The PDK used here is IHP SG13G2 with a modified .lib file: the timing, capacitance and power values were changed, while the .lef, .gds and wire RC files are unchanged. All results below are for the modified .lib, and differ from what the original PDK gives.

$ cat src/rtl/stw_count_core.sv
// ============================================================================
// stw_count_core
// ----------------------------------------------------------------------------
// Stopwatch timing core. Holds a four-digit BCD count (mm:ss) and the
// control FSM (IDLE / RUN / PAUSE / LAP) that decides when the count
// advances and when the downstream per-digit freeze stage holds the display.
//
// Optional feature macro: STW_SATURATE_EN
//   undefined (default) : the count wraps from max to 00:00 and pulses wrap.
//   defined             : the count holds at max, wrap stays 0, and the FSM
//                         drops from RUN/LAP to PAUSE on that tick.
//
// Parameters:
//   MIN_TENS_MAX  maximum minute-tens digit before wrap (1..9)
//   SEC_TENS_MAX  maximum second-tens digit before wrap (5)
//
// Ports:
//   clk         system clock
//   reset       asynchronous, active-low reset
//   tick_en     one-clk strobe, advances the count by one second
//   start_stop  one-clk pulse, start/pause toggle
//   lap_reset   one-clk pulse, lap when running, clear when paused
//   sec0/sec1   BCD seconds ones / tens
//   min0/min1   BCD minutes ones / tens
//   freeze_en   display hold request, high only in LAP
//   running     high in RUN or LAP
//   wrap        one-clk pulse after the count rolls over to 00:00
//
// Button semantics: start_stop and lap_reset are single-cycle pulses sampled
// on the rising clock edge. When both are high in the same cycle,
// start_stop wins and lap_reset is dropped.
// ============================================================================
module stw_count_core #(
    parameter int MIN_TENS_MAX = 5,
    parameter int SEC_TENS_MAX = 5
) (
    input  logic       clk,
    input  logic       reset,
    input  logic       tick_en,
    input  logic       start_stop,
    input  logic       lap_reset,
    output logic [3:0] sec0,
    output logic [3:0] sec1,
    output logic [3:0] min0,
    output logic [3:0] min1,
    output logic       freeze_en,
    output logic       running,
    output logic       wrap
);

    localparam logic [3:0] MIN_MAX = 4'(MIN_TENS_MAX);
    localparam logic [3:0] SEC_MAX = 4'(SEC_TENS_MAX);
    localparam logic [3:0] ONES_MAX = 4'd9;

    typedef enum logic [1:0] {
        IDLE  = 2'd0,
        RUN   = 2'd1,
        PAUSE = 2'd2,
        LAP   = 2'd3
    } state_t;

    // State register; left as a plainly named typed signal so checkers and
    // debug probes can observe it directly.
    state_t state;

    // ------------------------------------------------------------------------
    // Next-state and next-count decode
    // ------------------------------------------------------------------------
    logic       count_en;
    logic       at_max;
    logic       saturate;
    logic       clear;
    state_t     state_next;
    logic [3:0] sec0_inc;
    logic [3:0] sec1_inc;
    logic [3:0] min0_inc;
    logic [3:0] min1_inc;
    logic       carry_s0;
    logic       carry_s1;
    logic       carry_m0;

    // Counting depends only on the pre-edge state, so a tick alongside a
    // start pulse from IDLE/PAUSE is dropped while a tick alongside a stop
    // pulse in RUN is still counted.
    assign count_en = tick_en && ((state == RUN) || (state == LAP));

    assign at_max = (sec0 == ONES_MAX) && (sec1 == SEC_MAX) &&
                    (min0 == ONES_MAX) && (min1 == MIN_MAX);

`ifdef STW_SATURATE_EN
    assign saturate = count_en && at_max;
`else
    assign saturate = 1'b0;
`endif

    // Clear happens only on a lone lap_reset while paused.
    assign clear = (state == PAUSE) && lap_reset && !start_stop;

    // Ripple carry chain across the four BCD digits. At full max every
    // digit rolls to 0, which is exactly the wrap to 00:00.
    always_comb begin
        carry_s0 = (sec0 == ONES_MAX);
        carry_s1 = carry_s0 && (sec1 == SEC_MAX);
        carry_m0 = carry_s1 && (min0 == ONES_MAX);

        sec0_inc = carry_s0 ? 4'd0 : sec0 + 4'd1;

        sec1_inc = sec1;
        if (carry_s0) begin
            sec1_inc = (sec1 == SEC_MAX) ? 4'd0 : sec1 + 4'd1;
        end

        min0_inc = min0;
        if (carry_s1) begin
            min0_inc = (min0 == ONES_MAX) ? 4'd0 : min0 + 4'd1;
        end

        min1_inc = min1;
        if (carry_m0) begin
            min1_inc = (min1 == MIN_MAX) ? 4'd0 : min1 + 4'd1;
        end
    end

    always_comb begin
        state_next = state;
        case (state)
            IDLE: begin
                if (start_stop) begin
                    state_next = RUN;
                end
            end
            RUN: begin
                if (start_stop) begin
                    state_next = PAUSE;
                end else if (lap_reset) begin
                    state_next = LAP;
                end
            end
            LAP: begin
                if (start_stop) begin
                    state_next = PAUSE;
                end else if (lap_reset) begin
                    state_next = RUN;
                end
            end
            PAUSE: begin
                if (start_stop) begin
                    state_next = RUN;
                end else if (lap_reset) begin
                    state_next = IDLE;
                end
            end
            default: state_next = IDLE;
        endcase

        // Hitting max with saturation enabled always stops the watch,
        // overriding any button pulse in the same cycle.
        if (saturate) begin
            state_next = PAUSE;
        end
    end

    // ------------------------------------------------------------------------
    // State, digit and wrap registers
    // ------------------------------------------------------------------------
    always_ff @(posedge clk or negedge reset) begin
        if (!reset) begin
            state <= IDLE;
            sec0  <= 4'd0;
            sec1  <= 4'd0;
            min0  <= 4'd0;
            min1  <= 4'd0;
            wrap  <= 1'b0;
        end else begin
            state <= state_next;
            wrap  <= 1'b0;

            if (clear) begin
                sec0 <= 4'd0;
                sec1 <= 4'd0;
                min0 <= 4'd0;
                min1 <= 4'd0;
            end else if (count_en && !saturate) begin
                sec0 <= sec0_inc;
                sec1 <= sec1_inc;
                min0 <= min0_inc;
                min1 <= min1_inc;
                wrap <= at_max;
            end
        end
    end

    // Decoded straight from the state register so the freeze stage and
    // running indicator change on the same edge as the state itself and
    // fall immediately with the asynchronous reset.
    assign freeze_en = (state == LAP);
    assign running   = (state == RUN) || (state == LAP);

endmodule

$ cat config.mk
export PLATFORM = ihp-sg13g2
export DESIGN_NAME = stw_count_core
export DESIGN_NICKNAME = d
export VERILOG_FILES = /design/src/rtl/stw_count_core.sv
export SDC_FILE = /design/constraint.sdc
export NUM_CORES = 1
export LEC_CHECK = 0
export BUFFER_PORTS_ARGS = -buffer_cell sg13g2_buf_1
export CAP_MARGIN = 20
export CELL_PAD_IN_SITES_DETAIL_PLACEMENT = 0
export CELL_PAD_IN_SITES_GLOBAL_PLACEMENT = 1
export CORE_MARGIN = 18
export CORE_UTILIZATION = 40
export CTS_BUF_LIST = sg13g2_buf_4 sg13g2_buf_8
export CTS_CLUSTER_SIZE = 6
export DETAILED_ROUTE_END_ITERATION = 6
export GPL_TIMING_DRIVEN = 0
export LIB_FILES = /design/modified/sg13g2_stdcell_typ_1p20V_25C.lib
export PLACE_DENSITY = 0.79
export SLEW_MARGIN = 40
export SYNTH_ARGS = -nofsm -noshare
export SYNTH_HDL_FRONTEND = slang
export SYNTH_SLANG_ARGS = --single-unit
$ cat constraint.sdc
create_clock -name clk -period 0.9 [get_ports clk]
set_input_delay 0.045 -clock clk [delete_from_list [all_inputs] [get_ports clk]]
set_output_delay 0.045 -clock clk [all_outputs]
set_load 0.01 [all_outputs]
$ cat ihp-sg13g2_excerpts/config.mk
# Excerpt of ihp-sg13g2/config.mk
# The design's config.mk overrides what is set with ?=.
export DONT_USE_CELLS += \
sg13g2_lgcp_1 \
sg13g2_sighold \
sg13g2_slgcp_1 \
sg13g2_dfrbp_2
export IO_PLACER_V ?= Metal2
export IO_PLACER_H ?= Metal3
export CORE_MARGIN ?= 17.5
export PLACE_DENSITY ?= 0.65
export MIN_ROUTING_LAYER    ?= Metal2
export MAX_ROUTING_LAYER    ?= Metal5
$ cat ihp-sg13g2_excerpts/tech.lef
# Excerpt of ihp-sg13g2/lef/sg13g2_tech.lef
LAYER Metal2
  TYPE ROUTING ;
  DIRECTION VERTICAL ;
  PITCH 0.48 ;
  WIDTH 0.20 ;
END Metal2
LAYER Metal3
  TYPE ROUTING ;
  DIRECTION HORIZONTAL ;
  PITCH 0.42 ;
  WIDTH 0.20 ;
END Metal3
LAYER Metal4
  TYPE ROUTING ;
  DIRECTION VERTICAL ;
  PITCH 0.48 ;
  WIDTH 0.20 ;
END Metal4
LAYER Metal5
  TYPE ROUTING ;
  DIRECTION HORIZONTAL ;
  PITCH 0.42 ;
  WIDTH 0.20 ;
END Metal5
# Excerpt of ihp-sg13g2/lef/sg13g2_stdcell.lef
SITE CoreSite
  CLASS CORE ;
  SIZE 0.48 BY 3.78 ;
END CoreSite
$ cat ihp-sg13g2_excerpts/setRC.tcl
# Excerpt of ihp-sg13g2/setRC.tcl
# kohm/um and pF/um, for estimates until the routed wires are extracted.
set_layer_rc -layer Metal2 -resistance 2.53519E-03 -capacitance 1.69121E-04
set_layer_rc -layer Metal3 -resistance 1.54329E-03 -capacitance 1.82832E-04
set_layer_rc -layer Metal4 -resistance 6.31424E-04 -capacitance 1.66454E-04
set_layer_rc -layer Metal5 -resistance 6.84051E-04 -capacitance 8.57431E-05
set_wire_rc -signal -resistance 2.07259E-03 -capacitance 1.73072E-04
set_wire_rc -clock -resistance 2.48603E-03 -capacitance 1.44812E-04
$ cat ihp-sg13g2_excerpts/modified/cells.lib
/* Modified .lib (not the original IHP SG13G2 values) */
/* An excerpt, not the whole library; the values are the modified ones that the flow read. Cells:
   for some kinds of gate, the type with the most instances after synthesis of the first run. It
   also covers part of the worst setup path after synthesis of the first run. Delay tables are given
   for some arcs of that path, cut to the rows and columns near its slews and loads. Of an arc's
   conditions, only those that set its delay on the path are kept. Further tables are examples, with
   their first few index points only. Other cells, attributes and tables are omitted. */
/* /design/modified/sg13g2_stdcell_typ_1p20V_25C.lib (modified) */
library (sg13g2_stdcell_typ_1p20V_25C) {
  delay_model : table_lookup;
  capacitive_load_unit (1,pf);
  leakage_power_unit : "1pW";
  time_unit : "1ns";
  voltage_unit : "1V";
  nom_voltage : 1.2;
  power_lut_template (POWER_7x7ds1) {
    variable_1 : input_transition_time;
    variable_2 : total_output_net_capacitance;
  }
  lu_table_template (TIMING_DELAY_7x7ds1) {
    variable_1 : input_net_transition;
    variable_2 : total_output_net_capacitance;
  }
  power_lut_template (passive_POWER_7x1ds1) {
    variable_1 : input_transition_time;
  }
  cell (sg13g2_a21oi_1) {
    area : 9.072;
    cell_leakage_power : 143.096;
    pin (Y) {
      direction : "output";
      function : "!((A1*A2)+B1)";
      max_capacitance : 0.3;
      timing () {
        related_pin : "A1";
        timing_sense : negative_unate;
        timing_type : combinational;
        cell_rise (TIMING_DELAY_7x7ds1) {
          index_1 ("0.0186, 0.0966");
          index_2 ("0.001, 0.0234, 0.039");
          values ( \
            "0.0487866, 0.185851, 0.279485", \
            "0.0755537, 0.219608, 0.313684" \
          );
        }
      }
      internal_power () {
        related_pin : "B1";
        rise_power (POWER_7x7ds1) {
          index_1 ("0.0186, 0.0966");
          index_2 ("0.001, 0.0234, 0.039");
          values ( \
            "0.00302055, 0.00362321, 0.00356762", \
            "0.00294049, 0.00328801, 0.00335271" \
          );
        }
      }
    }
    pin (A1) {
      direction : "input";
      capacitance : 0.00340573;
      rise_capacitance : 0.00337409;
      fall_capacitance : 0.00343737;
    }
    pin (A2) {
      direction : "input";
      capacitance : 0.00344592;
      rise_capacitance : 0.00349828;
      fall_capacitance : 0.00339357;
    }
    pin (B1) {
      direction : "input";
      capacitance : 0.00325247;
      rise_capacitance : 0.00333214;
      fall_capacitance : 0.0031728;
    }
  }
  cell (sg13g2_and2_1) {
    area : 9.072;
    cell_leakage_power : 162.38;
    pin (X) {
      direction : "output";
      function : "(A*B)";
      max_capacitance : 0.3;
    }
    pin (A) {
      direction : "input";
      capacitance : 0.00330533;
      rise_capacitance : 0.00330768;
      fall_capacitance : 0.00330296;
    }
    pin (B) {
      direction : "input";
      capacitance : 0.00329696;
      rise_capacitance : 0.00336635;
      fall_capacitance : 0.00322756;
    }
  }
  cell (sg13g2_and3_2) {
    area : 12.7008;
    pin (X) {
      direction : "output";
      function : "(A*B*C)";
      max_capacitance : 0.6;
      timing () {
        related_pin : "A";
        timing_sense : positive_unate;
        timing_type : combinational;
        cell_rise (TIMING_DELAY_7x7ds1) {
          index_1 ("0.0966, 0.174, 0.3294");
          index_2 ("0.001, 0.0468");
          values ( \
            "0.108548, 0.17459", \
            "0.12887, 0.19607", \
            "0.159926, 0.229899" \
          );
        }
      }
    }
    pin (A) {
      direction : "input";
      capacitance : 0.0033208;
      rise_capacitance : 0.00331595;
      fall_capacitance : 0.00332565;
    }
    pin (B) {
      direction : "input";
      capacitance : 0.00328115;
      rise_capacitance : 0.00334208;
      fall_capacitance : 0.00322022;
    }
    pin (C) {
      direction : "input";
      capacitance : 0.00328619;
      rise_capacitance : 0.00336175;
      fall_capacitance : 0.00321064;
    }
  }
  cell (sg13g2_buf_1) {
    area : 7.2576;
    cell_leakage_power : 229.459;
    pin (X) {
      direction : "output";
      function : "A";
      max_capacitance : 0.3;
    }
    pin (A) {
      direction : "input";
      capacitance : 0.0028066;
      rise_capacitance : 0.00284299;
      fall_capacitance : 0.00277022;
    }
  }
  cell (sg13g2_buf_4) {
    area : 14.5152;
    pin (X) {
      direction : "output";
      function : "A";
      max_capacitance : 1.2;
      timing () {
        related_pin : "A";
        timing_sense : positive_unate;
        timing_type : combinational;
        cell_fall (TIMING_DELAY_7x7ds1) {
          index_1 ("0.0186, 0.0966");
          index_2 ("0.001, 0.0936");
          values ( \
            "0.0387157, 0.0785205", \
            "0.061904, 0.102334" \
          );
        }
      }
    }
    pin (A) {
      direction : "input";
      capacitance : 0.00459067;
      rise_capacitance : 0.00478541;
      fall_capacitance : 0.00439594;
    }
  }
  cell (sg13g2_dfrbpq_1) {
    area : 48.9888;
    cell_leakage_power : 964.875;
    pin (Q) {
      direction : "output";
      function : "IQ";
      max_capacitance : 0.3;
      timing () {
        related_pin : "CLK";
        timing_sense : non_unate;
        timing_type : rising_edge;
        cell_rise (TIMING_DELAY_7x7ds1) {
          index_1 ("0.0186, 0.0966, 0.174");
          index_2 ("0.0234, 0.039");
          values ( \
            "0.188323, 0.225141", \
            "0.220747, 0.257664", \
            "0.242462, 0.27937" \
          );
        }
      }
    }
    pin (CLK) {
      direction : "input";
      capacitance : 0.00324053;
      rise_capacitance : 0.00347414;
      fall_capacitance : 0.00296797;
      internal_power () {
        rise_power (passive_POWER_7x1ds1) {
          index_1 ("0.0186, 0.0966");
          values ( \
            "0.019111, 0.0184427" \
          );
        }
      }
    }
    pin (D) {
      direction : "input";
      capacitance : 0.00166096;
      rise_capacitance : 0.00164915;
      fall_capacitance : 0.00167277;
    }
    pin (RESET_B) {
      direction : "input";
      capacitance : 0.00595139;
      rise_capacitance : 0.00596301;
      fall_capacitance : 0.0059417;
    }
    ff (IQ,IQN) {
      clear : "RESET_B'";
      clocked_on : "CLK";
      next_state : "D";
    }
  }
  cell (sg13g2_inv_1) {
    area : 5.4432;
    cell_leakage_power : 129.157;
    pin (Y) {
      direction : "output";
      function : "!(A)";
      max_capacitance : 0.3;
      timing () {
        related_pin : "A";
        timing_sense : negative_unate;
        timing_type : combinational;
        cell_rise (TIMING_DELAY_7x7ds1) {
          index_1 ("0.0186, 0.0966");
          index_2 ("0.001, 0.0234");
          values ( \
            "0.0178913, 0.0738603", \
            "0.0346551, 0.11082" \
          );
        }
      }
    }
    pin (A) {
      direction : "input";
      capacitance : 0.0025807;
      rise_capacitance : 0.00262728;
      fall_capacitance : 0.00253414;
    }
  }
  cell (sg13g2_mux2_1) {
    area : 18.144;
    cell_leakage_power : 408.923;
    pin (X) {
      direction : "output";
      function : "(!S*A0)+(S*A1)";
      max_capacitance : 0.3;
      timing () {
        related_pin : "S";
        timing_sense : negative_unate;
        timing_type : combinational;
        when : "(A0 * !A1)";
        cell_rise (TIMING_DELAY_7x7ds1) {
          index_1 ("0.0186, 0.0966");
          index_2 ("0.001, 0.0234");
          values ( \
            "0.082049, 0.131211", \
            "0.105693, 0.154928" \
          );
        }
      }
    }
    pin (A0) {
      direction : "input";
      capacitance : 0.00383716;
      rise_capacitance : 0.00389575;
      fall_capacitance : 0.00377855;
    }
    pin (A1) {
      direction : "input";
      capacitance : 0.00398076;
      rise_capacitance : 0.00403912;
      fall_capacitance : 0.0039224;
    }
    pin (S) {
      direction : "input";
      capacitance : 0.00696943;
      rise_capacitance : 0.00703329;
      fall_capacitance : 0.00690556;
    }
  }
  cell (sg13g2_nand2_1) {
    area : 7.2576;
    cell_leakage_power : 193.365;
    pin (Y) {
      direction : "output";
      function : "!(A*B)";
      max_capacitance : 0.3;
    }
    pin (A) {
      direction : "input";
      capacitance : 0.00265506;
      rise_capacitance : 0.00269343;
      fall_capacitance : 0.00261668;
    }
    pin (B) {
      direction : "input";
      capacitance : 0.00273987;
      rise_capacitance : 0.00284835;
      fall_capacitance : 0.00263138;
    }
  }
  cell (sg13g2_nand3_1) {
    area : 9.072;
    pin (Y) {
      direction : "output";
      function : "!(A*B*C)";
      max_capacitance : 0.3;
      timing () {
        related_pin : "A";
        timing_sense : negative_unate;
        timing_type : combinational;
        cell_fall (TIMING_DELAY_7x7ds1) {
          index_1 ("0.0186, 0.0966");
          index_2 ("0.001, 0.0234");
          values ( \
            "0.0276756, 0.113553", \
            "0.043735, 0.136761" \
          );
        }
      }
    }
    pin (A) {
      direction : "input";
      capacitance : 0.00264939;
      rise_capacitance : 0.00268248;
      fall_capacitance : 0.0026163;
    }
    pin (B) {
      direction : "input";
      capacitance : 0.00276873;
      rise_capacitance : 0.00286572;
      fall_capacitance : 0.00267174;
    }
    pin (C) {
      direction : "input";
      capacitance : 0.00274084;
      rise_capacitance : 0.00285223;
      fall_capacitance : 0.00262944;
    }
  }
  cell (sg13g2_nor2_1) {
    area : 7.2576;
    cell_leakage_power : 143.458;
    pin (Y) {
      direction : "output";
      function : "!(A+B)";
      max_capacitance : 0.3;
      timing () {
        related_pin : "A";
        timing_sense : negative_unate;
        timing_type : combinational;
        cell_rise (TIMING_DELAY_7x7ds1) {
          index_1 ("0.0186, 0.0966, 0.174");
          index_2 ("0.001, 0.0234, 0.039");
          values ( \
            "0.0348168, 0.143521, 0.218038", \
            "0.0544568, 0.169353, 0.24412", \
            "0.0651284, 0.191893, 0.267614" \
          );
        }
      }
      internal_power () {
        related_pin : "B";
        rise_power (POWER_7x7ds1) {
          index_1 ("0.0186, 0.0966, 0.174");
          index_2 ("0.001, 0.0234");
          values ( \
            "0.00388612, 0.00461298", \
            "0.003741, 0.00417232", \
            "0.00400908, 0.00413384" \
          );
        }
      }
    }
    pin (A) {
      direction : "input";
      capacitance : 0.00407451;
      rise_capacitance : 0.00403632;
      fall_capacitance : 0.0041127;
    }
    pin (B) {
      direction : "input";
      capacitance : 0.00391154;
      rise_capacitance : 0.00401031;
      fall_capacitance : 0.00381276;
    }
  }
  cell (sg13g2_o21ai_1) {
    area : 9.072;
    cell_leakage_power : 182.362;
    pin (Y) {
      direction : "output";
      function : "!((A1+A2)*B1)";
      max_capacitance : 0.3;
      timing () {
        related_pin : "A1";
        timing_sense : negative_unate;
        timing_type : combinational;
        cell_rise (TIMING_DELAY_7x7ds1) {
          index_1 ("0.0186, 0.0966, 0.174");
          index_2 ("0.001, 0.0234");
          values ( \
            "0.0715204, 0.239281", \
            "0.102023, 0.273954", \
            "0.121856, 0.303629" \
          );
        }
      }
    }
    pin (A1) {
      direction : "input";
      capacitance : 0.00320297;
      rise_capacitance : 0.00329097;
      fall_capacitance : 0.00311497;
    }
    pin (A2) {
      direction : "input";
      capacitance : 0.00317357;
      rise_capacitance : 0.00335116;
      fall_capacitance : 0.00299598;
    }
    pin (B1) {
      direction : "input";
      capacitance : 0.00304915;
      rise_capacitance : 0.00313464;
      fall_capacitance : 0.00296366;
    }
  }
  cell (sg13g2_or4_1) {
    area : 14.5152;
    cell_leakage_power : 232.084;
    pin (X) {
      direction : "output";
      function : "(A+B+C+D)";
      max_capacitance : 0.3;
      timing () {
        related_pin : "B";
        timing_sense : positive_unate;
        timing_type : combinational;
        cell_fall (TIMING_DELAY_7x7ds1) {
          index_1 ("0.0186, 0.0966");
          index_2 ("0.001, 0.0234, 0.039");
          values ( \
            "0.213963, 0.316544, 0.365204", \
            "0.245264, 0.34803, 0.396904" \
          );
        }
      }
    }
    pin (A) {
      direction : "input";
      capacitance : 0.00354535;
      rise_capacitance : 0.0035634;
      fall_capacitance : 0.00352731;
    }
    pin (B) {
      direction : "input";
      capacitance : 0.0034211;
      rise_capacitance : 0.00346918;
      fall_capacitance : 0.00337302;
    }
    pin (C) {
      direction : "input";
      capacitance : 0.00337621;
      rise_capacitance : 0.00344606;
      fall_capacitance : 0.00330639;
    }
    pin (D) {
      direction : "input";
      capacitance : 0.00326374;
      rise_capacitance : 0.0034066;
      fall_capacitance : 0.00312087;
    }
  }
  cell (sg13g2_xor2_1) {
    area : 14.5152;
    cell_leakage_power : 332.671;
    pin (X) {
      direction : "output";
      function : "(A^B)";
      max_capacitance : 0.3;
      timing () {
        related_pin : "A";
        timing_sense : non_unate;
        timing_type : combinational;
        cell_rise (TIMING_DELAY_7x7ds1) {
          index_1 ("0.0186, 0.0966, 0.174");
          index_2 ("0.001, 0.0234, 0.039");
          values ( \
            "0.0458064, 0.14872, 0.219206", \
            "0.0681249, 0.174538, 0.245253", \
            "0.081783, 0.196271, 0.267578" \
          );
        }
      }
    }
    pin (A) {
      direction : "input";
      capacitance : 0.00557291;
      rise_capacitance : 0.00563924;
      fall_capacitance : 0.00550657;
    }
    pin (B) {
      direction : "input";
      capacitance : 0.00498154;
      rise_capacitance : 0.00506027;
      fall_capacitance : 0.00490282;
    }
  }
}
(results with the modified .lib)
Word level (Yosys, flattened, before mapping)
Index checks and enable logic that the tools add are counted.
- register bits: 19
- logic and storage cells: 63
- add/sub/neg operators: 4
- equality and inequality tests: 11
- muxes and demuxes: 25
- reduce and logical (&&, ||, !) cells: 17
- operators by type and width (cell ; count):
    $mux W4 ; 15
    $add A4 B1 Y4 const B ; 4
    $mux W2 ; 7
    $ne A3 B3 Y1 const B ; 3
    $eq A4 B3 Y1 const B ; 2
    $eq A4 B4 Y1 const B ; 2
    $pmux W2 S4 ; 1
    $reduce_bool A2 Y1 ; 4
    $logic_and A1 B1 Y1 ; 6
    $reduce_and A2 Y1 ; 3
    $eq A2 B2 Y1 const B ; 2
    $reduce_and A4 Y1 ; 1
    $eq A2 B1 Y1 const B ; 1
    $logic_not A2 Y1 ; 1
    $mux W1 ; 2
    $ne A2 B2 Y1 const B ; 1
    $logic_not A1 Y1 ; 1
    $logic_or A1 B1 Y1 ; 1

Depth between registers and ports, before layout
Gate-level depths: netlist of the first run.
- depth after elaboration: 6
- depth in mapped cells: 5
- depth with buffers taken out: 4

Worst setup path before layout of the first run
Ideal clock, no wire load.
- path kind: register to register
- start: reg state[0]
- end: reg min1[0]
- setup time: 0.098 ns
- data arrival time: 0.786 ns
- data required time: 0.802 ns
- path slack: 0.016 ns
- cell stages (with the launch flop): 6
- period minus slack after synthesis: 0.884 ns
- cell sequence: dfrbpq_1 > and3_2 > nand3_1 > buf_4 > or4_1 > mux2_1
- longest elaborated chain between the ends: 5
- elaborated cells on any way between the ends: 11
- classes of those cells: 3 x eq/ne; 1 x mux; 7 x reduce/logical
- RTL lines (what ; RTL line ; text):
    start, declared ; 64 ; state_t state;
    start signal, assigned ; 175 ; state <= state_next;
    $eq A2 B2 Y1 (tied with other cells) ; 97 ; assign clear = (state == PAUSE) && lap_reset && !start_stop;
    $logic_and A1 B1 Y1 or $logic_or A1 B1 Y1 (tied branches) ; 97, 85 ;
    $logic_and A1 B1 Y1, on equally long branches ; 97, 85 ;
    $reduce_bool A2 Y1 (no source line) ; - ;
    $reduce_and A2 Y1 (no source line) ; - ;
    end signal, assigned ; 187 ; min1 <= min1_inc;
    end, declared ; 45 ; output logic [3:0] min1,
Several ways; a longest one is shown, not always the timed one.
A chain may end at the register's enable or synchronous reset.

Worst setup path in the final report of the first run
- start: reg state[0]
- end: reg min0[1]
- longest elaborated chain between the ends: 5
- elaborated cells on any way between the ends: 11
- classes of those cells: 3 x eq/ne; 1 x mux; 7 x reduce/logical
- RTL lines (what ; RTL line ; text):
    $eq A2 B2 Y1 (tied with other cells) ; 97 ;
    $logic_and A1 B1 Y1 or $logic_or A1 B1 Y1 (tied branches) ; 97, 85 ;
    $logic_and A1 B1 Y1, on equally long branches ; 97, 85 ;
    $reduce_bool A2 Y1 (no source line) ; - ;
    $reduce_and A2 Y1 (no source line) ; - ;
    end signal, assigned ; 186 ; min0 <= min0_inc;
    end, declared ; 44 ; output logic [3:0] min0,
Several ways; a longest one is shown, not always the timed one.

The excerpt's cells in the synthesized netlist of the first run
- cells by type (library cell ; count ; total area (µm²)):
    dfrbpq_1 ; 19 ; 930.8
    nor2_1 ; 10 ; 72.6
    a21oi_1 ; 9 ; 81.6
    inv_1 ; 9 ; 49.0
    nand2_1 ; 8 ; 58.1
    nand3_1 ; 7 ; 63.5
    o21ai_1 ; 7 ; 63.5
    mux2_1 ; 4 ; 72.6
    xor2_1 ; 3 ; 43.5
    buf_1 ; 3 ; 21.8
    or4_1 ; 2 ; 29.0
    and2_1 ; 2 ; 18.1
    buf_4 ; 1 ; 14.5
    and3_2 ; 1 ; 12.7
    types not in the excerpt (15) ; 31 ; 342.9
    total ; 116 ; 1874.2

Worst setup path after synthesis of the first run, arc by arc
Ideal clock, no wire load.
- path kind: register to register
- clock arrival at the launching flip-flop: 0.0000 ns
- arcs (library cell ; arc ; edges ; input slew (ns) ; load (pF) ; cell delay (ns)):
    dfrbpq_1 ; CLK to Q ; rise to rise ; 0.0000 ; 0.0343 ; 0.2062
    and3_2 ; A to X ; rise to rise ; 0.1246 ; 0.0176 ; 0.1401
    nand3_1 ; A to Y ; rise to fall ; 0.0471 ; 0.0044 ; 0.0470
    buf_4 ; A to X ; fall to fall ; 0.0425 ; 0.0197 ; 0.0539
    or4_1 ; B to X ; fall to fall ; 0.0190 ; 0.0069 ; 0.2412
    mux2_1 ; S to X ; fall to rise ; 0.0644 ; 0.0016 ; 0.0974
- data arrival time: 0.7857 ns
- data required time: 0.8017 ns
- path slack: 0.0160 ns

(results with the modified .lib)
==> qor.yml, run 1 <==
peakVddDrop_mv: 15.9
period_needed_ns: 0.850
setup_tns_ns: 0
p_total_mw: 4.37
dpl.hpwl_microns: 2590
track_usage: 0.0479
start_kind: "flop"
ios: 24
post_drt_wl_per_cell_microns: 22.3
cts.sinks: 19
clock_latency_ns: 0.12
cap_viol_max_count: 0
cts_hold_buf: 0
syn_nets: 121
required_ns: 0.91
antenna_found_initial: 0
critPathMaxFanout: 6
ys_types: 29
vias_per_cell: 5.91
crit_arrival_ns: 0.86
power_density_mw_per_mm2: 1950
antennaDiodeCount: 0
numCtsBuffers: 5
yosys_warnings: 1
fin_crit_sh: 0.944
place.gp.congestion: 0.509
drive_above_1_share: 0.119
core_area_sq_mm: 0.00438
report.final.slew_viol_count: 0
grt.overflow.total: 0
hp-class: "in -> reg"
cts_max_level: 2
die_h_microns: 104
grt_max_degree: 9
grt_pass1_vias: 906
synth.avg_cell_area_sq_um: 16.2
max_slew.worst_pin.slew_ns: 0.163
syn_inst: 116
worst-setup-path-type: "reg -> reg"
start_util: 0.428
p_leak_nw: 194
finalHoldViolations: 0
num_vias: 939
finalSetupViolations: 0
final_cells: 159
floorplan.rows: 17
first_pass_iters: 4
drv_fanout: 0
seq_area_frac_synth: 0.497
layout.nets: 165
grt_pass1_wl_microns: 5580
cts_buffer_depth: 2
cts_tree: "done"
setup_ws_ns: 0.0502
slew_headroom: 0.935
rsz0062_at_grt: "no"
netlist_area_sq_mm: 0.00187
wl_microns: 3550
taps: 0
place_ws_ns: -0.0369
status: "complete, no violations"
cts.clk_slew.worst_paths_ns: 0.03
finalClockSkew_ns: 0.00281
place_inst: 145
fmax_mhz: 1180
fp.dieArea_sq_mm: 0.0109
root_buffer: "buf_4"
drc_errors: 0
port_buffers: 23
area_growth_syn_to_layout_pct: 19.7
dieWidth_microns: 104
ys_ff_latch: 19
ant_nets: 0
initialDrtViolationCount: 64
cp-end-kind: "flop"
==> critical path, stage by stage, from the launching register on <==
cell and delay, ns:
dfrbpq_2 0.18, and3_2 0.13, nand3_1 0.06, buf_4 0.06
or4_1 0.25, a21oi_2 0.07
==> area by class of cell <==
cell class                      count  area, sq um
Clock buffer                        5         72.6
Fill cell                         267         2140
Buffer                              4         36.3
Clock inverter                      1         5.44
Sequential cell                    19          940
Multi-Input combinational cell     84          867
Timing Repair Buffer               37          274
Inverter                            9         49.0
==> sequential cells by signal, indices dropped and copies added (netlist names) <==
signal	count
sec1	4
wrap	1
min1	4
sec0	4
min0	4
state	2
==> report_power, final <==
group          total, mW  internal [mW]  switching, mW
combinational      0.995          0.522          0.473
sequential          2.94           2.72          0.220
clock              0.432          0.219          0.212
==> cells in the final DEF (no fill, tap or decap), drive strengths merged, types with 2 or more instances in the layout <==
master,Yosys,final
a21oi,9,9
a221oi,2,2
and2,2,2
and3,2,2
buf,4,46
dfrbpq,19,19
inv,9,10
mux2,4,4
nand2,8,8
nand2b,5,5
nand3,7,7
nand4,2,2
nor2,10,10
nor2b,9,9
nor3,3,3
nor4,3,3
o21ai,7,7
or4,2,2
xor2,3,3
==> Yosys cell counts <==
library cell | number | area, sq um
dfrbpq_1 | 19 | 931
or3_1 | 1 | 12.7
a221oi_1 | 2 | 29.0
and3_2 | 1 | 12.7
inv_1 | 9 | 49.0
nor4_2 | 1 | 21.8
nor2_1 | 10 | 72.6
nand3b_1 | 1 | 12.7
nor2b_1 | 8 | 72.6
xor2_1 | 3 | 43.5
nor4_1 | 2 | 21.8
and2_1 | 2 | 18.1
nand4_1 | 2 | 21.8
o21ai_1 | 7 | 63.5
buf_4 | 1 | 14.5
a21oi_1 | 9 | 81.6
nand3_1 | 7 | 63.5
a21o_1 | 1 | 12.7
and3_1 | 1 | 12.7
a22oi_1 | 1 | 10.8
xnor2_1 | 1 | 14.5
buf_1 | 3 | 21.8
and4_1 | 1 | 14.5
nand2b_1 | 5 | 45.4
or4_1 | 2 | 29.0
nand2_1 | 8 | 58.1
nor3_1 | 3 | 27.2
mux2_1 | 4 | 72.6
nor2b_2 | 1 | 12.7
==> routing by layer <==
metal	vias up	wire, microns	track usage
Metal3	19	1510	0.0710
Metal4	0	67	0
Metal5	-	0	0
Metal2	416	1970	0.128
Metal1	504	-	-
==> stage by stage <==
step / utilization / area (sq um) / hold slack, ns
finish: 0.512 / 2240 / 0.0524
detailed placement: 0.476 / 2080 / 0.173
CTS: 0.498 / 2180 / 0.0514
floorplan: - / 1870 / 0.109
global route: 0.512 / 2240 / 0.0571
global placement: 0.466 / 2040 / 0.165
==> timing repair <==
item / CTS / global route
gates resized for setup: 1 / 8
endpoints found under the hold margin: 0 / 0
setup buffers: 2 / 6
setup endpoints to repair: 5 / 12
gates cloned: 0 / 0
pin swaps: 1 / 2
==> final timing paths <==
check / startpoint / to / slack (ns) / cells past startpoint
worst max-delay path: state[0]$_DFFE_PN0P_ / min0[1]$_DFFE_PN0P_ / 0.05 / 5
worst min-delay path: start_stop / state[0]$_DFFE_PN0P_ / 0.05 / 2
worst max register to register: state[0]$_DFFE_PN0P_ / min0[1]$_DFFE_PN0P_ / 0.05 / 5
worst min register to register: sec0[3]$_DFFE_PN0P_ / sec0[3]$_DFFE_PN0P_ / 0.27 / 2
max in group asynchronous: reset / state[1]$_DFFE_PN0P_ / 0.55 / 3
min in group asynchronous: reset / min1[3]$_DFFE_PN0P_ / 0.15 / 2
==> logic make-up after synthesis <==
logic type / after synthesis / share of synthesized area
simple gates: 56 / 0.283
compound gates: 20 / 0.105
flops: 19 / 0.497
buf+inv: 13 / 0.0455
xor+xnor: 4 / 0.0310
mux: 4 / 0.0387
Power figures use the tool's default switching activity.
==> run 2, diff against run 1 <==
- CELL_PAD_IN_SITES_DETAIL_PLACEMENT: 0 -> 1
(results with the modified .lib)
==> qor.yml, run 2 (synthesis results as in run 1) <==
cts_hold_buf: 0  # unchanged
multi_input_area_sq_um: 871  # +0.42%
rsz0062_at_grt: "yes"
finalSetupViolations: 0  # unchanged
utilization: 0.511  # -0.00124
reg2reg_from: "sec0[1]$_DFFE_PN0P_"
cts_max_level: 2  # unchanged
vias_per_cell: 6.13  # +3.8%
area_growth_syn_to_layout_pct: 19.5
place_inst: 145  # unchanged
grt_pass1_vias: 995  # +9.8%
start_util: 0.428  # unchanged
root_buffer: "buf_4"
placed_cell_area_sq_mm: 0.00208  # unchanged
final_common_cell: "buf_1"
period_needed_ns: 0.845  # -0.00497 ns
initialDrtViolationCount: 50  # -22%
dpl.hpwl_microns: 2850  # +10%
cts_tree: "done"
core_area_sq_mm: 0.00438  # unchanged
worstRegToRegCells: 5  # unchanged
num_vias: 969  # +3.2%
clock_latency_ns: 0.12  # about the same
hp-start: "start_stop"
first_pass_iters: 4  # unchanged
cap_viol_max_count: 0  # unchanged
track_usage: 0.0524  # +0.00453
crit_arrival_ns: 0.85  # about the same
final_cells: 158  # -0.63%
report.final.slew_viol_count: 0  # unchanged
cp-end-kind: "flop"
fill_cells: 317  # +19%
max_slew.worst_pin.slew_ns: 0.170  # +0.00668 ns
finalHoldViolations: 0  # unchanged
cts.clk_slew.worst_paths_ns: 0.03  # about the same
fin_area_sq_mm: 0.00224  # -0.24%
critPathMaxFanout: 8  # +2
cts.sinks: 19  # unchanged
place.gp.congestion: 0.509  # unchanged
drv_fanout: 0  # unchanged
status: "complete, no violations"
floorplan.rows: 17  # unchanged
peakVddDrop_mv: 12.0  # -24%
ant_nets: 0  # unchanged
drc_errors: 0  # unchanged
start_kind: "flop"
grt_pass1_wl_microns: 6210  # +11%
p_leak_nw: 174  # -9.9%
layout_common_cells: "buf_1, dfrbpq_1, inv_1, nor2_1, a21oi_1"
layout.nets: 164  # -0.61%
drive_above_1_share: 0.120  # +0.000756
wl_microns: 3860  # +8.5%
worst-setup-path-type: "reg -> reg"
setup_tns_ns: 0  # unchanged
whs_ns: 0.0632  # +0.0108 ns
timing.rr.end: "min0[1]$_DFFE_PN0P_"
die_h_microns: 104  # unchanged
min_delay_path_depth: 2  # unchanged
numCtsBuffers: 5  # unchanged
antenna_found_initial: 0  # unchanged
ff2ff_setup_slack_ns: 0.06  # about the same
required_ns: 0.91  # about the same
fin_crit_sh: 0.939  # -0.00552
fp.dieArea_sq_mm: 0.0109  # unchanged
antennaDiodeCount: 0  # unchanged
hp-class: "in -> reg"
finalClockSkew_ns: 0.00382  # +0.00101 ns
post_drt_wl_per_cell_microns: 24.4  # +9.2%
hold_path_end: "state[0]$_DFFE_PN0P_"
ios: 24  # unchanged
power_density_mw_per_mm2: 1960  # +0.73%
dieWidth_microns: 104  # unchanged
cts_buffer_depth: 2  # unchanged
grt.overflow.total: 0  # unchanged
taps: 0  # unchanged
grt_max_degree: 9  # unchanged
regArea_sq_um: 938  # -0.19%
slew_headroom: 0.932  # -0.00266
fmax_mhz: 1180  # +0.59%
port_buffers: 23  # unchanged
[run 2: cell types whose count changed in the layout (fill, tap and decap cells not counted), sizes merged]
| cell | before | now |
|---|---|---|
| buf | 46 | 45 |
[run 2: timing repair]
item / in CTS / in global routing
pin swaps: 2 / 4
gates resized for setup: 3 / 6
endpoints found under the setup margin: 6 / 8
setup buffers: 4 / 3
gates cloned: 0 / 0
[run 2: through the flow]
| stage | total power [mW] | worst slack, ns |
|---|---|---|
| global route | 4.58 | -0.00436 |
| floorplan | 3.53 | 0.0160 |
| CTS | 4.38 | 0.000222 |
| detailed placement | 3.88 | -0.0508 |
| global placement | 3.81 | -0.0256 |
| finish | 4.39 | 0.0552 |
[run 2: routing by layer]
metal | vias up | share of wire | wire length, microns | track usage
Metal1 | 501 | - | - | -
Metal2 | 452 | 0.56 | 2150 | 0.142
Metal3 | 16 | 0.42 | 1630 | 0.0761
Metal4 | 0 | 0.019 | 73 | 0
Metal5 | - | 0 | 0 | 0
[run 2: cell type report]
cell class / count / area share
clock inverter: 1 / 0.00243
timing repair buffer: 36 / 0.119
multi-input combinational: 84 / 0.389
sequential: 19 / 0.419
clock buffer: 5 / 0.0324
inverter: 9 / 0.0219
buffer: 4 / 0.0162
[run 2: how the worst max path moves through the flow]
stage	startpoint	to	slack (ns)
6_report	sec0[1]$_DFFE_PN0P_	min0[1]$_DFFE_PN0P_	0.06
3_5_place_dp	state[0]$_DFFE_PN0P_	min1[0]$_DFFE_PN0P_	-0.05
3_3_place_gp	state[0]$_DFFE_PN0P_	min1[0]$_DFFE_PN0P_	-0.03
5_1_grt	min0[0]$_DFFE_PN0P_	min1[0]$_DFFE_PN0P_	-0.004
4_1_cts	sec0[0]$_DFFE_PN0P_	min1[0]$_DFFE_PN0P_	0.0002
2_1_floorplan	state[0]$_DFFE_PN0P_	min1[0]$_DFFE_PN0P_	0.02
[run 2: worst max-delay path: stages, from the launching register on]
cell and delay (ns):
dfrbpq_1 0.21, nor2b_2 0.08, nand3_1 0.07, buf_4 0.06, or4_1 0.23, a21oi_1 0.08
[run 2: power by group]
part / total [mW] / switching, mW / internal [mW]
Clock: 0.437 / 0.217 / 0.219
Sequential: 2.93 / 0.212 / 2.72
Combinational: 1.03 / 0.494 / 0.531
==> run 3, diff against run 2 <==
--- a/config.mk
+++ b/config.mk
@@ -6,4 +6,5 @@
 export NUM_CORES = 1
 export LEC_CHECK = 0
+export ABC_AREA = 0
 export BUFFER_PORTS_ARGS = -buffer_cell sg13g2_buf_1
 export CAP_MARGIN = 20
==> constraint.sdc (replaced) <==
create_clock -name clk -period 0.9 [get_ports clk]
set_input_delay 0.045 -clock clk [delete_from_list [all_inputs] [get_ports clk]]
set_output_delay 0.045 -clock clk [all_outputs]
set_load 0.02 [all_outputs]
(results with the modified .lib)
==> qor.yml, run 3 (synthesis results as in run 1) <==
cap_viol_max_count: 0  # unchanged
hp-class: "in -> reg"
peakVddDrop_mv: 9.18  # -24%
grt_pass1_vias: 1013  # +1.8%
slew_headroom: 0.935  # +0.00264
floorplan.rows: 17  # unchanged
wl_metal3_microns: 1590  # -2.6%
taps: 0  # unchanged
post_drt_wl_per_cell_microns: 24.2  # -0.74%
drive_above_1_share: 0.155  # +0.0350
status: "complete, no violations"
die_h_microns: 104  # unchanged
crit_arrival_ns: 0.85  # about the same
area_growth_syn_to_layout_pct: 21.7
drv_fanout: 0  # unchanged
grt.overflow.total: 0  # unchanged
final_common_cell: "buf_1"
report.final.slew_viol_count: 0  # unchanged
grt_max_degree: 9  # unchanged
initialDrtViolationCount: 28  # -44%
antenna_found_initial: 0  # unchanged
metal4_wirelength_microns: 27  # -63%
antennaDiodeCount: 0  # unchanged
cts_max_level: 2  # unchanged
first_pass_iters: 4  # unchanged
cts_tree: "done"
cts.sinks: 19  # unchanged
num_vias: 918  # -5.3%
place.gp.congestion: 0.485  # -4.6%
required_ns: 0.91  # about the same
worstRegToRegCells: 5  # unchanged
regArea_sq_um: 943  # +0.58%
wl_metal2_microns: 2280  # +6.1%
fin_crit_sh: 0.934  # -0.00453
cts_buffer_depth: 2  # unchanged
dieWidth_microns: 104  # unchanged
cp-end-kind: "flop"
start_kind: "flop"
min_delay_path_depth: 2  # unchanged
place_inst: 145  # unchanged
layout.nets: 165  # +0.61%
final_cells: 161  # +1.9%
vias_per_cell: 5.70  # -7.0%
placed_cell_area_sq_mm: 0.00209  # about the same
critPathMaxFanout: 4  # -4
fp.dieArea_sq_mm: 0.0109  # unchanged
power_density_mw_per_mm2: 1990  # +1.3%
wl_microns: 3900  # +1.1%
finalClockSkew_ns: 0.00300  # -0.000827 ns
p_total_mw: 4.53  # +3.2%
ios: 24  # unchanged
layout_common_cells: "buf_1, inv_1, dfrbpq_1, nor2_1, nand2_1"
top_layer: "Metal4"
p_leak_nw: 174  # -0.15%
numCtsBuffers: 5  # unchanged
multi_input_area_sq_um: 884  # +1.5%
cts.clk_slew.worst_paths_ns: 0.03  # about the same
port_buffers: 23  # unchanged
cts_hold_buf: 0  # unchanged
core_area_sq_mm: 0.00438  # unchanged
period_needed_ns: 0.841  # -0.00408 ns
clock_latency_ns: 0.12  # about the same
fmax_mhz: 1190  # +0.48%
grt_pass1_wl_microns: 6590  # +6.0%
worst-setup-path-type: "reg -> reg"
start_util: 0.428  # unchanged
dpl.hpwl_microns: 2940  # +3.1%
track_usage: 0.0559  # +0.00347
ant_nets: 0  # unchanged
finalSetupViolations: 0  # unchanged
fill_cells: 313  # -1.3%
root_buffer: "buf_4"
drc_errors: 0  # unchanged
finalHoldViolations: 0  # unchanged
fin_area_sq_mm: 0.00228  # +1.9%
max_slew.worst_pin.slew_ns: 0.163  # -0.00662 ns
==> run 3: cell count changes in the layout (fill, tap and decap cells not counted), sizes merged <==
cell	before	now
inv	10	12
buf	45	46
==> run 3: final timing paths <==
path | from | to | slack, ns
setup / recovery | sec0[0]$_DFFE_PN0P_ | sec1[3]$_DFFE_PN0P_ | 0.06
hold / removal | start_stop | state[0]$_DFFE_PN0P_ | 0.07
setup reg to reg | sec0[0]$_DFFE_PN0P_ | sec1[3]$_DFFE_PN0P_ | 0.06
hold reg to reg | min1[3]$_DFFE_PN0P_ | wrap$_DFF_PN0_ | 0.27
max in group asynchronous | reset | min0[3]$_DFFE_PN0P_ | 0.56
min in group asynchronous | reset | min1[3]$_DFFE_PN0P_ | 0.15
==> run 3: final cells by class <==
class	count	share of cell area
clock buffers	5	0.0318
clock inverters	3	0.00716
multi-input cells	84	0.387
flip-flops and latches	19	0.414
inverters	9	0.0215
repair buffers	38	0.126
plain buffers	3	0.0127
==> run 3: metrics by stage <==
step	worst slack [ns]	setup TNS, ns	hold WS (ns)	util
2_1_floorplan	0.00504	0	0.109	-
3_3_place_gp	0.00888	0	0.164	0.466
3_5_place_dp	-0.0437	-0.0903	0.179	0.476
4_1_cts	0.0229	0	0.0655	0.509
5_1_grt	-0.00297	-0.00298	0.0714	0.521
6_report	0.0592	0	0.0664	0.521
==> run 3: worst max-delay path: stages, from the launching register on <==
cell	delay, ns
dfrbpq_2	0.17
and3_2	0.12
buf_1	0.06
nand4_1	0.10
or3_1	0.21
a21oi_2	0.08
==> run 3: power by group <==
| part | internal (mW) | total [mW] | switching, mW |
|---|---|---|---|
| Clock | 0.227 | 0.446 | 0.218 |
| Sequential | 2.73 | 2.93 | 0.204 |
| Combinational | 0.540 | 1.15 | 0.612 |
| Total | 3.50 | 4.53 | 1.03 |
==> run 3: metal layers <==
| metal | track usage | vias up |
|---|---|---|
| Metal5 | 0 | - |
| Metal4 | 0 | 0 |
| Metal3 | 0.0764 | 4 |
| Metal2 | 0.158 | 410 |
| Metal1 | - | 504 |
==> run 3: repair_timing <==
action                                  CTS  global route
setup buffers                             6             4
gates cloned                              0             0
pin swaps                                 2             7
resized for setup                         3            12
endpoints found under the hold margin     0             0
endpoints found under the setup margin    8            12
